File: config.mk
export PLATFORM = asap7
export DESIGN_NAME = dp_sequencer_flat
export DESIGN_NICKNAME = d
export VERILOG_FILES = /design/src/rtl/dp_sequencer_if.sv /design/src/rtl/dp_sequencer.sv /design/src/flat_wrapper.sv
export SDC_FILE = /design/constraint.sdc
export NUM_CORES = 1
export LEC_CHECK = 0
export ABC_AREA = 1
export BUFFER_PORTS_ARGS = -buffer_cell BUFx2_ASAP7_75t_R
export CORE_MARGIN = 2.5
export CORE_UTILIZATION = 53
export CORNER = BC
export CTS_CLUSTER_DIAMETER = 40
export DETAILED_ROUTE_END_ITERATION = 10
export GPL_TIMING_DRIVEN = 1
export PLACE_DENSITY = 0.82
export SYNTH_ARGS = -nofsm -noshare
export SYNTH_HDL_FRONTEND = slang
export SYNTH_SLANG_ARGS = --single-unit
File: constraint.sdc
# times in ps, capacitances in fF
create_clock -name clk -period 270 [get_ports clk]
set_input_delay 13.5 -clock clk [delete_from_list [all_inputs] [get_ports clk]]
set_output_delay 13.5 -clock clk [all_outputs]
set_load 10 [all_outputs]
File: src/rtl/dp_sequencer_if.sv
// Sequencer <-> datapath/instruction-memory bundle.
// master: the sequencer (drives pc, register addresses, ALU op, datapath controls, handshake outputs).
// slave : the datapath/memory side (drives instruction word, flags, in_valid, out_ready).
interface dp_sequencer_if #(
  parameter int unsigned M = 3,
  parameter int unsigned N = 8
) ();
  logic [7:0]   imem_addr;
  logic [15:0]  imem_data;
  logic         in_valid;
  logic         in_ready;
  logic         out_valid;
  logic         out_ready;
  logic         z_flag;
  logic         n_flag;
  logic         o_flag;
  logic [M-1:0] waddr;
  logic [M-1:0] ra;
  logic [M-1:0] rb;
  logic [2:0]   op;
  logic         ie;
  logic         write;
  logic         reada;
  logic         readb;
  logic         en;
  logic         oe;
  logic         bypassa;
  logic         bypassb;
  logic [N-1:0] offset;

  modport master (
    output imem_addr, in_ready, out_valid, waddr, ra, rb, op,
           ie, write, reada, readb, en, oe, bypassa, bypassb, offset,
    input  imem_data, in_valid, out_ready, z_flag, n_flag, o_flag
  );

  modport slave (
    input  imem_addr, in_ready, out_valid, waddr, ra, rb, op,
           ie, write, reada, readb, en, oe, bypassa, bypassb, offset,
    output imem_data, in_valid, out_ready, z_flag, n_flag, o_flag
  );
endinterface

File: src/rtl/dp_sequencer.sv
// Microsequencer: fetches 16-bit instructions, decodes them into datapath
// control, handles external in/out handshakes, branches and halt.
// Ports:
//   clk, rst   - single clock, synchronous active-high reset
//   start      - leave IDLE and begin fetching at pc
//   bus        - instruction memory, datapath controls/addresses, handshakes, flags
//   busy       - 1 in every state except IDLE and HALT
//   halted     - 1 while in HALT
module dp_sequencer #(
  parameter int unsigned M        = 3,
  parameter int unsigned N        = 8,
  parameter logic [2:0]  OP_ADD   = 3'b000,
  parameter logic [2:0]  OP_PASSA = 3'b111
) (
  input  logic            clk,
  input  logic            rst,
  input  logic            start,
  dp_sequencer_if.master  bus,
  output logic            busy,
  output logic            halted
);

  localparam logic [3:0] OPC_ADDI = 4'b1000;
  localparam logic [3:0] OPC_IN   = 4'b1001;
  localparam logic [3:0] OPC_OUT  = 4'b1010;
  localparam logic [3:0] OPC_JMP  = 4'b1011;
  localparam logic [3:0] OPC_BZ   = 4'b1100;
  localparam logic [3:0] OPC_BN   = 4'b1101;
  localparam logic [3:0] OPC_HALT = 4'b1111;

  typedef enum logic [2:0] {
    IDLE, FETCH, DECODE, EXEC, WAIT_IN, WAIT_OUT, HALT
  } state_t;

  state_t      state, state_next;
  logic [7:0]  pc, pc_next;
  logic [15:0] ir, ir_next;

  // Instruction fields
  logic [3:0] opc;
  logic [2:0] rd_f, ra_f, rb_f;
  logic [5:0] imm6;
  logic [7:0] tgt;

  assign opc  = ir[15:12];
  assign rd_f = ir[11:9];
  assign ra_f = ir[8:6];
  assign rb_f = ir[5:3];
  assign imm6 = ir[5:0];
  assign tgt  = ir[7:0];

  // Overflow flag has no consumer in this instruction set.
  logic unused_o_flag;
  assign unused_o_flag = bus.o_flag;

  // State, pc and instruction register
  always_ff @(posedge clk) begin
    if (rst) begin
      state <= IDLE;
      pc    <= 8'h00;
      ir    <= 16'h0000;
    end else begin
      state <= state_next;
      pc    <= pc_next;
      ir    <= ir_next;
    end
  end

  // Next-state, pc and ir update
  always_comb begin
    state_next = state;
    pc_next    = pc;
    ir_next    = ir;
    case (state)
      IDLE:   if (start) state_next = FETCH;
      FETCH:  state_next = DECODE;
      DECODE: begin
        ir_next    = bus.imem_data;
        pc_next    = pc + 8'd1;
        state_next = EXEC;
      end
      EXEC: begin
        state_next = FETCH;
        case (opc)
          OPC_IN:   state_next = WAIT_IN;
          OPC_OUT:  state_next = WAIT_OUT;
          OPC_HALT: state_next = HALT;
          OPC_JMP:  pc_next = tgt;
          OPC_BZ:   if (bus.z_flag) pc_next = tgt;
          OPC_BN:   if (bus.n_flag) pc_next = tgt;
          default:  ;
        endcase
      end
      WAIT_IN:  if (bus.in_valid)  state_next = FETCH;
      WAIT_OUT: if (bus.out_ready) state_next = FETCH;
      HALT:     state_next = HALT;
      default:  state_next = IDLE;
    endcase
  end

  // Datapath control decode; only WAIT_IN looks at an input (in_valid)
  always_comb begin
    bus.imem_addr = pc;
    bus.in_ready  = 1'b0;
    bus.out_valid = 1'b0;
    bus.waddr     = '0;
    bus.ra        = '0;
    bus.rb        = '0;
    bus.op        = 3'b000;
    bus.ie        = 1'b0;
    bus.write     = 1'b0;
    bus.reada     = 1'b0;
    bus.readb     = 1'b0;
    bus.en        = 1'b0;
    bus.oe        = 1'b0;
    bus.bypassa   = 1'b0;
    bus.bypassb   = 1'b0;
    bus.offset    = '0;
    busy          = (state != IDLE) && (state != HALT);
    halted        = (state == HALT);
    case (state)
      EXEC: begin
        if (!opc[3]) begin
          bus.ra    = M'(ra_f);
          bus.rb    = M'(rb_f);
          bus.reada = 1'b1;
          bus.readb = 1'b1;
          bus.op    = opc[2:0];
          bus.en    = 1'b1;
          bus.write = 1'b1;
          bus.waddr = M'(rd_f);
        end else if (opc == OPC_ADDI) begin
          bus.ra      = M'(ra_f);
          bus.reada   = 1'b1;
          bus.bypassb = 1'b1;
          bus.offset  = N'($signed(imm6));
          bus.op      = OP_ADD;
          bus.en      = 1'b1;
          bus.write   = 1'b1;
          bus.waddr   = M'(rd_f);
        end
      end
      WAIT_IN: begin
        bus.in_ready = 1'b1;
        bus.waddr    = M'(rd_f);
        bus.ie       = bus.in_valid;
        bus.write    = bus.in_valid;
      end
      WAIT_OUT: begin
        bus.ra        = M'(ra_f);
        bus.reada     = 1'b1;
        bus.op        = OP_PASSA;
        bus.oe        = 1'b1;
        bus.out_valid = 1'b1;
      end
      default: ;
    endcase
  end

endmodule

File: src/flat_wrapper.sv
// flat-port wrapper written by rule: the top's interface ports become plain ports
module dp_sequencer_flat 
#(
  parameter int unsigned M        = 3,
  parameter int unsigned N        = 8,
  parameter logic [2:0]  OP_ADD   = 3'b000,
  parameter logic [2:0]  OP_PASSA = 3'b111
)
  (clk, rst, start, busy, halted, bus_imem_addr, bus_in_ready, bus_out_valid, bus_waddr, bus_ra, bus_rb, bus_op, bus_ie, bus_write, bus_reada, bus_readb, bus_en, bus_oe, bus_bypassa, bus_bypassb, bus_offset, bus_imem_data, bus_in_valid, bus_out_ready, bus_z_flag, bus_n_flag, bus_o_flag);
  dp_sequencer_if #(.M(M), .N(N)) bus_i ();
  input  logic clk;
  input  logic rst;
  input  logic start;
  output logic busy;
  output logic halted;
  output wire logic [$bits(bus_i.imem_addr)-1:0] bus_imem_addr;
  output wire logic [$bits(bus_i.in_ready)-1:0] bus_in_ready;
  output wire logic [$bits(bus_i.out_valid)-1:0] bus_out_valid;
  output wire logic [$bits(bus_i.waddr)-1:0] bus_waddr;
  output wire logic [$bits(bus_i.ra)-1:0] bus_ra;
  output wire logic [$bits(bus_i.rb)-1:0] bus_rb;
  output wire logic [$bits(bus_i.op)-1:0] bus_op;
  output wire logic [$bits(bus_i.ie)-1:0] bus_ie;
  output wire logic [$bits(bus_i.write)-1:0] bus_write;
  output wire logic [$bits(bus_i.reada)-1:0] bus_reada;
  output wire logic [$bits(bus_i.readb)-1:0] bus_readb;
  output wire logic [$bits(bus_i.en)-1:0] bus_en;
  output wire logic [$bits(bus_i.oe)-1:0] bus_oe;
  output wire logic [$bits(bus_i.bypassa)-1:0] bus_bypassa;
  output wire logic [$bits(bus_i.bypassb)-1:0] bus_bypassb;
  output wire logic [$bits(bus_i.offset)-1:0] bus_offset;
  input wire logic [$bits(bus_i.imem_data)-1:0] bus_imem_data;
  input wire logic [$bits(bus_i.in_valid)-1:0] bus_in_valid;
  input wire logic [$bits(bus_i.out_ready)-1:0] bus_out_ready;
  input wire logic [$bits(bus_i.z_flag)-1:0] bus_z_flag;
  input wire logic [$bits(bus_i.n_flag)-1:0] bus_n_flag;
  input wire logic [$bits(bus_i.o_flag)-1:0] bus_o_flag;
  assign bus_imem_addr = bus_i.imem_addr;
  assign bus_in_ready = bus_i.in_ready;
  assign bus_out_valid = bus_i.out_valid;
  assign bus_waddr = bus_i.waddr;
  assign bus_ra = bus_i.ra;
  assign bus_rb = bus_i.rb;
  assign bus_op = bus_i.op;
  assign bus_ie = bus_i.ie;
  assign bus_write = bus_i.write;
  assign bus_reada = bus_i.reada;
  assign bus_readb = bus_i.readb;
  assign bus_en = bus_i.en;
  assign bus_oe = bus_i.oe;
  assign bus_bypassa = bus_i.bypassa;
  assign bus_bypassb = bus_i.bypassb;
  assign bus_offset = bus_i.offset;
  assign bus_i.imem_data = bus_imem_data;
  assign bus_i.in_valid = bus_in_valid;
  assign bus_i.out_ready = bus_out_ready;
  assign bus_i.z_flag = bus_z_flag;
  assign bus_i.n_flag = bus_n_flag;
  assign bus_i.o_flag = bus_o_flag;
  dp_sequencer #(.M(M), .N(N), .OP_ADD(OP_ADD), .OP_PASSA(OP_PASSA)) u_core (.clk(clk), .rst(rst), .start(start), .bus(bus_i), .busy(busy), .halted(halted));
endmodule
==> results of run 1 <==
## state kept, by name, indices dropped and copies added (netlist names)
signal	flops
u_core.bus.imem_addr	8
u_core.state	3
u_core.ir	16
## worst max-delay path: cells and delay by family, from the launching register on
kind                   cells  cell delay (ps)
AND/OR/NAND/NOR            5               92
flip-flops                 1               67
buffers and inverters      3               42
## worst min path at each step
stage | slack [ps] | endpoint
final | 0.03 | u_core.state[0]
after CTS | 0.4 | u_core.state[0]
after floorplan | 25 | u_core.ir[10]
after global routing | 1 | u_core.bus.imem_addr[0]
after detailed placement | 32 | u_core.bus.imem_addr[1]
after global placement | 32 | u_core.bus.imem_addr[1]
## routing by layer
metal | track usage (%) | vias up
M3 | 10.4 | 131
M5 | 2.20 | 0
M6 | 0 | 0
M1 | - | 880
M2 | 9.90 | 1094
M7 | 0 | -
M4 | 3.16 | 34
## cells in the mapped netlist (all sizes together)
master / instances / share of area, %
OA211: 3 / 1.3
INV: 37 / 7.0
OAI21: 9 / 3.8
DFFHQN: 27 / 29
NOR2: 33 / 11
OR2: 1 / 0.32
XOR2: 5 / 2.9
NAND3: 2 / 1.2
AND4: 1 / 0.42
BUF: 17 / 5.8
AND3: 4 / 1.3
AO21: 11 / 3.5
OA21: 30 / 11
AND2: 12 / 4.5
NOR3: 2 / 1.6
TIELO: 1 / 0.16
AOI21: 14 / 5.9
NAND2: 25 / 8.2
AOI211: 2 / 1.3
## cell type report
| class | instances | area, sq um | area share, % |
|---|---|---|---|
| timing repair buffer | 86 | 6.37 | 18.6 |
| inverter | 37 | 1.92 | 5.62 |
| sequential | 27 | 7.90 | 23.1 |
| clock buffer | 4 | 0.452 | 1.32 |
| tie | 1 | 0.0437 | 0.128 |
| tap | 50 | 1.46 | 4.26 |
| multi-input combinational | 154 | 16.1 | 47.0 |
## power by group
group | switching, mW | total, mW | internal (mW)
clock | 0.0490 | 0.0897 | 0.0407
sequential | 0.0381 | 0.248 | 0.210
combinational | 0.219 | 0.345 | 0.126
## cell families (layout without fill, tap and decap cells)
| group | Yosys count | count (layout) | share of synthesized area (%) |
|---|---|---|---|
| other | 1 | 1 | 0.159 |
| buffers and inverters | 54 | 127 | 12.8 |
| and+or+nand+nor | 80 | 80 | 28.6 |
| AOI/OAI and AO/OA | 69 | 69 | 26.9 |
| DFF | 27 | 27 | 28.6 |
| xor gates and xnor gates | 5 | 5 | 2.92 |
## timing repair
| action | in CTS | in global routing |
|---|---|---|
| endpoints found under the setup margin | 3 | 3 |
| hold endpoints to repair | 22 | 0 |
| gates resized for setup | 2 | 0 |
| setup buffers | 2 | 1 |
| pin swaps | 2 | 1 |
| hold buffers | 18 | 0 |
## through the flow
stage	power (mW)	std cells	hold WS, ps
2_1_floorplan	0.550	236	24.6
5_1_grt	0.702	359	1.12
3_3_place_gp	0.588	334	32.1
6_report	0.683	359	0.0313
4_1_cts	0.682	358	0.368
3_5_place_dp	0.591	334	32.3
==> results.toml, run 1 <==
[clocking]
cts_root_buf = "BUFx2"
clock_latency_ps = 39
numClockSinks = 27
path_clk_slew_ps = 36
htree_num_levels = 1
cts_tree = "built"
numCtsBuffers = 3
clockBufferDepth = 2

[drt]
wl_microns = 644
wl_m2_microns = 224
wl_per_cell_microns = 1.79
routed.top_layer = "M5"
vias = 2139
m3WireLength_microns = 296
postRouteAntennaNets = 0
detail_route.vias_per_cell = 5.96
first_pass_iters = 2
drc = 0
drtIter0Drc = 54
route.m4.wl_microns = 81

[sta]
min_period_ps = 258
max_freq_ghz = 3.88
fin_ws_ps = 12.0
setup_tns_ps = 0
fin_skew_ps = 3.67
max_slew_margin_pct = 63.0
final_max_slew_viol_count = 0
rsz0062_at_grt = "false"
setup_viol = 0
hold_viol = 0
period_share_pct = 95.6
worstMarginPinSlew_ps = 119

[power]
power_density_nw_per_um2 = 20000
p_leak_nw = 22.1
ir_drop_mv = 4.13

[yosys]
synth.distinct_cells = 29
ys_warn_count = 1
synth_nets = 260
synth_seq_cells = 27
synthCells = 236
avgSynthCellArea_sq_um = 0.117
yosysSeqAreaShare_pct = 28.6
netlist_area_sq_um = 27.5

[die]
rows = 25
start_util_pct = 57.2
io_pins = 64
core_sq_um = 48.1
die_area_sq_um = 149
chipWidth_microns = 12.2
die_h_microns = 12.2

[cells_and_area]
syn2layout_area_growth_pct = 24.4
diodes = 0
nNetsFinal = 334
n_fill_cell = 262
fin_util_pct = 71.1
final_cell_mix = "BUFx2, INVx1, NOR2x1, OA21x2, DFFHQNx1"
final_common_cell = "BUFx2"
layout-drive-gt1-share_pct = 49.5
stdcell_area_sq_um = 34.2

[placed_design]
place.gp.congestion = 0.520
numPortBuffers = 61
preCtsSetupSlack_ps = 35.9
placed_area_sq_um = 32.2
hpwl_microns = 512

[worst_setup_path]
worstSetupEndpoint = "bus_ra[0]"
end_kind = "output pin"
crit_type = "reg -> out"
slowest_delay_ps = 67
crit_arrival_ps = 245
r2r_cells = 9
r2r_slack_ps = 53
crit_start = "u_core.ir[15]"
worstPathMaxFanout = 6
crit_slowest_cell = "DFFHQNx1"
start_kind = "register"
crit_chain = "INVx8, NAND2x1, NOR3x2, NOR2x2, INVx5, OR2x2, AND2x4, BUFx2"
timing.rr.start = "u_core.state[2]"
r2r-end = "u_core.bus.imem_addr[4]"
required_ps = 257

[worst_hold_path]
hp-start = "bus_out_ready"
hold_path_class = "in -> reg"
min_path_cells = 5

[grt]
grt.overflow.total = 0
grt_start_max_net_pins = 21
grt_use_total_pct = 5.25
grt_pass1_vias = 2059
grt_pass1_wl_microns = 1020

[run_status]
status = "complete, no violations"

[job]
cap_violations = 0
Note: power is estimated with default switching activity, not from simulation.
==> run 2, diff against run 1 <==
--- a/config.mk
+++ b/config.mk
@@ -7,13 +7,15 @@
 export LEC_CHECK = 0
 export ABC_AREA = 1
 export BUFFER_PORTS_ARGS = -buffer_cell BUFx2_ASAP7_75t_R
+export CELL_PAD_IN_SITES_DETAIL_PLACEMENT = 0
+export CELL_PAD_IN_SITES_GLOBAL_PLACEMENT = 1
 export CORE_MARGIN = 2.5
-export CORE_UTILIZATION = 53
+export CORE_UTILIZATION = 40
 export CORNER = BC
 export CTS_CLUSTER_DIAMETER = 40
 export DETAILED_ROUTE_END_ITERATION = 10
 export GPL_TIMING_DRIVEN = 1
-export PLACE_DENSITY = 0.82
+export PLACE_DENSITY_LB_ADDON = 0.1
 export SYNTH_ARGS = -nofsm -noshare
 export SYNTH_HDL_FRONTEND = slang
 export SYNTH_SLANG_ARGS = --single-unit
==> run 2 against run 1 <==
  * Clock power increased by 0.4%
  * Highest routed layer unchanged
  * Critical path type unchanged
  * Worst hold slack improved by 2.8 ps
  * Setup slack got worse by 1.2 ps
  * First-iteration DRC count decreased by 63%
  * Core utilization decreased by 17 points
  * Largest power group unchanged
  * Non-clock buffer count increased by 3
  * Fmax decreased by 0.45%
==> results.toml, run 2 (synthesized netlist as in run 1, its figures left out) <==
[worst_setup_path]
crit_slowest_cell = "DFFHQNx2"
crit_start = "u_core.state[2]"
crit_arrival_ps = 246
r2r_slack_ps = 48
start_kind = "register"
required_ps = 257
timing.rr.start = "u_core.state[0]"
cp_num_buf_inv = 3
cp.depth = 9
slowest_delay_ps = 58
worstPathMaxFanout = 5
r2r-end = "u_core.bus.imem_addr[7]"
crit_family = "simple AND/OR/NAND/NOR gates"
cp_common_cell = "NOR2x2"
crit_type = "reg -> out"
end_kind = "output pin"
r2r_cells = 8
crit_chain = "INVx4, NOR2x2, NAND2x2, NOR2x2, NOR2x2, INVx5, OR2x2, AND2x4, BUFx2"

[power]
power_density_nw_per_um2 = 19700
ir_drop_mv = 4.26
p_leak_nw = 22.2

[sta]
period_share_pct = 96.0
final_max_slew_viol_count = 0
fin_ws_ps = 10.8
max_freq_ghz = 3.86
hold_viol = 0
min_period_ps = 259
setup_tns_ps = 0
fin_skew_ps = 3.31
rsz0062_at_grt = "false"
setup_viol = 0
max_slew_margin_pct = 62.0
worstMarginPinSlew_ps = 122

[clocking]
numClockSinks = 27
clockBufferDepth = 2
numCtsBuffers = 3
cts_root_buf = "BUFx2"
htree_num_levels = 1
path_clk_slew_ps = 35
clock_latency_ps = 39
cts_tree = "built"

[cells_and_area]
nNetsFinal = 337
layout-drive-gt1-share_pct = 50.3
n_fill_cell = 401
final_common_cell = "BUFx2"
largest-register = "u_core.ir"
final_cell_mix = "BUFx2, INVx1, NOR2x1, OA21x2"
multi_input_area_sq_um = 16.1
diodes = 0
largest_register_ffs = 16
stdcell_area_sq_um = 34.7
syn2layout_area_growth_pct = 26.1
register_area_sq_um = 7.92

[die]
io_pins = 64
core_sq_um = 64.3
chipWidth_microns = 13.3
die_h_microns = 13.3
die_area_sq_um = 177
rows = 29
start_util_pct = 42.8

[placed_design]
place.gp.congestion = 0.550
placed_area_sq_um = 32.4
numPortBuffers = 61
preCtsSetupSlack_ps = 46.4
hpwl_microns = 531

[grt]
grt_pass1_wl_microns = 1020
grt_pass1_vias = 1938
grt_start_max_net_pins = 21
grt_use_total_pct = 4.46
grt.overflow.total = 0

[run_status]
status = "complete, no violations"

[worst_hold_path]
hold_path_class = "in -> reg"
hp-start = "bus_in_valid"
min_to = "u_core.state[2]"
min_path_cells = 4

[drt]
wl_microns = 653
drc = 0
first_pass_iters = 2
postRouteAntennaNets = 0
detail_route.vias_per_cell = 5.51
vias = 2038
wl_per_cell_microns = 1.76
drtIter0Drc = 20

[job]
cap_violations = 0
-- run 2: where the power goes --
group | internal, mW | total [mW] | switching, mW
logic | 0.127 | 0.342 | 0.215
registers | 0.211 | 0.249 | 0.0390
clock network | 0.0407 | 0.0901 | 0.0494
-- run 2: layout make-up --
| class | count | share of cell area, % |
|---|---|---|
| sequential | 27 | 22.8 |
| multi-input combinational | 154 | 46.3 |
| timing repair buffer | 89 | 19.0 |
| tap | 58 | 4.88 |
| clock buffer | 4 | 1.30 |
| inverter | 37 | 5.55 |
| tie | 1 | 0.126 |
-- run 2: how the worst max path moves through the flow --
stage | to | slack [ps]
3_5_place_dp | bus_ra[2] | 46
4_1_cts | bus_ra[0] | 1
6_report | bus_ra[1] | 11
5_1_grt | bus_ra[1] | 2
2_1_floorplan | bus_ra[0] | 30
3_3_place_gp | bus_ra[0] | 48
-- run 2: repair_timing --
action                     in CTS  in global routing
pin swaps                       0                  1
setup buffers                   0                  3
hold endpoints to repair       22                  0
setup endpoints to repair       3                  3
hold buffers                   21                  0
gates cloned                    0                  0
gates resized for setup         1                  2
-- run 2: layer usage --
metal	part of all wire, %	wire length, microns	track usage [%]	vias up
M1	-	-	-	886
M2	43	279	9.74	1030
M3	40	261	7.49	93
M4	14	89	3.55	29
M5	3.4	22	1.22	0
M6	0	0	0	0
M7	0	0	0	-
-- run 2: worst reg2reg max path: cells and delay by family (launching register included) --
family                 cells  stage delay, ps
and+or+nand+nor            5              90
DFF                        1              56
AOI/OAI and AO/OA          2              42
buffers and inverters      1              26
-- run 2: stage by stage --
stage | instances | hold slack (ps) | util, % | power [mW]
finish | 370 | 2.85 | 54.0 | 0.682
global route | 370 | 1.08 | 54.0 | 0.706
CTS | 367 | 1.79 | 53.5 | 0.684
detailed placement | 342 | 32.0 | 50.4 | 0.591
global placement | 342 | 31.4 | 50.4 | 0.590
floorplan | 236 | 24.6 | - | 0.550
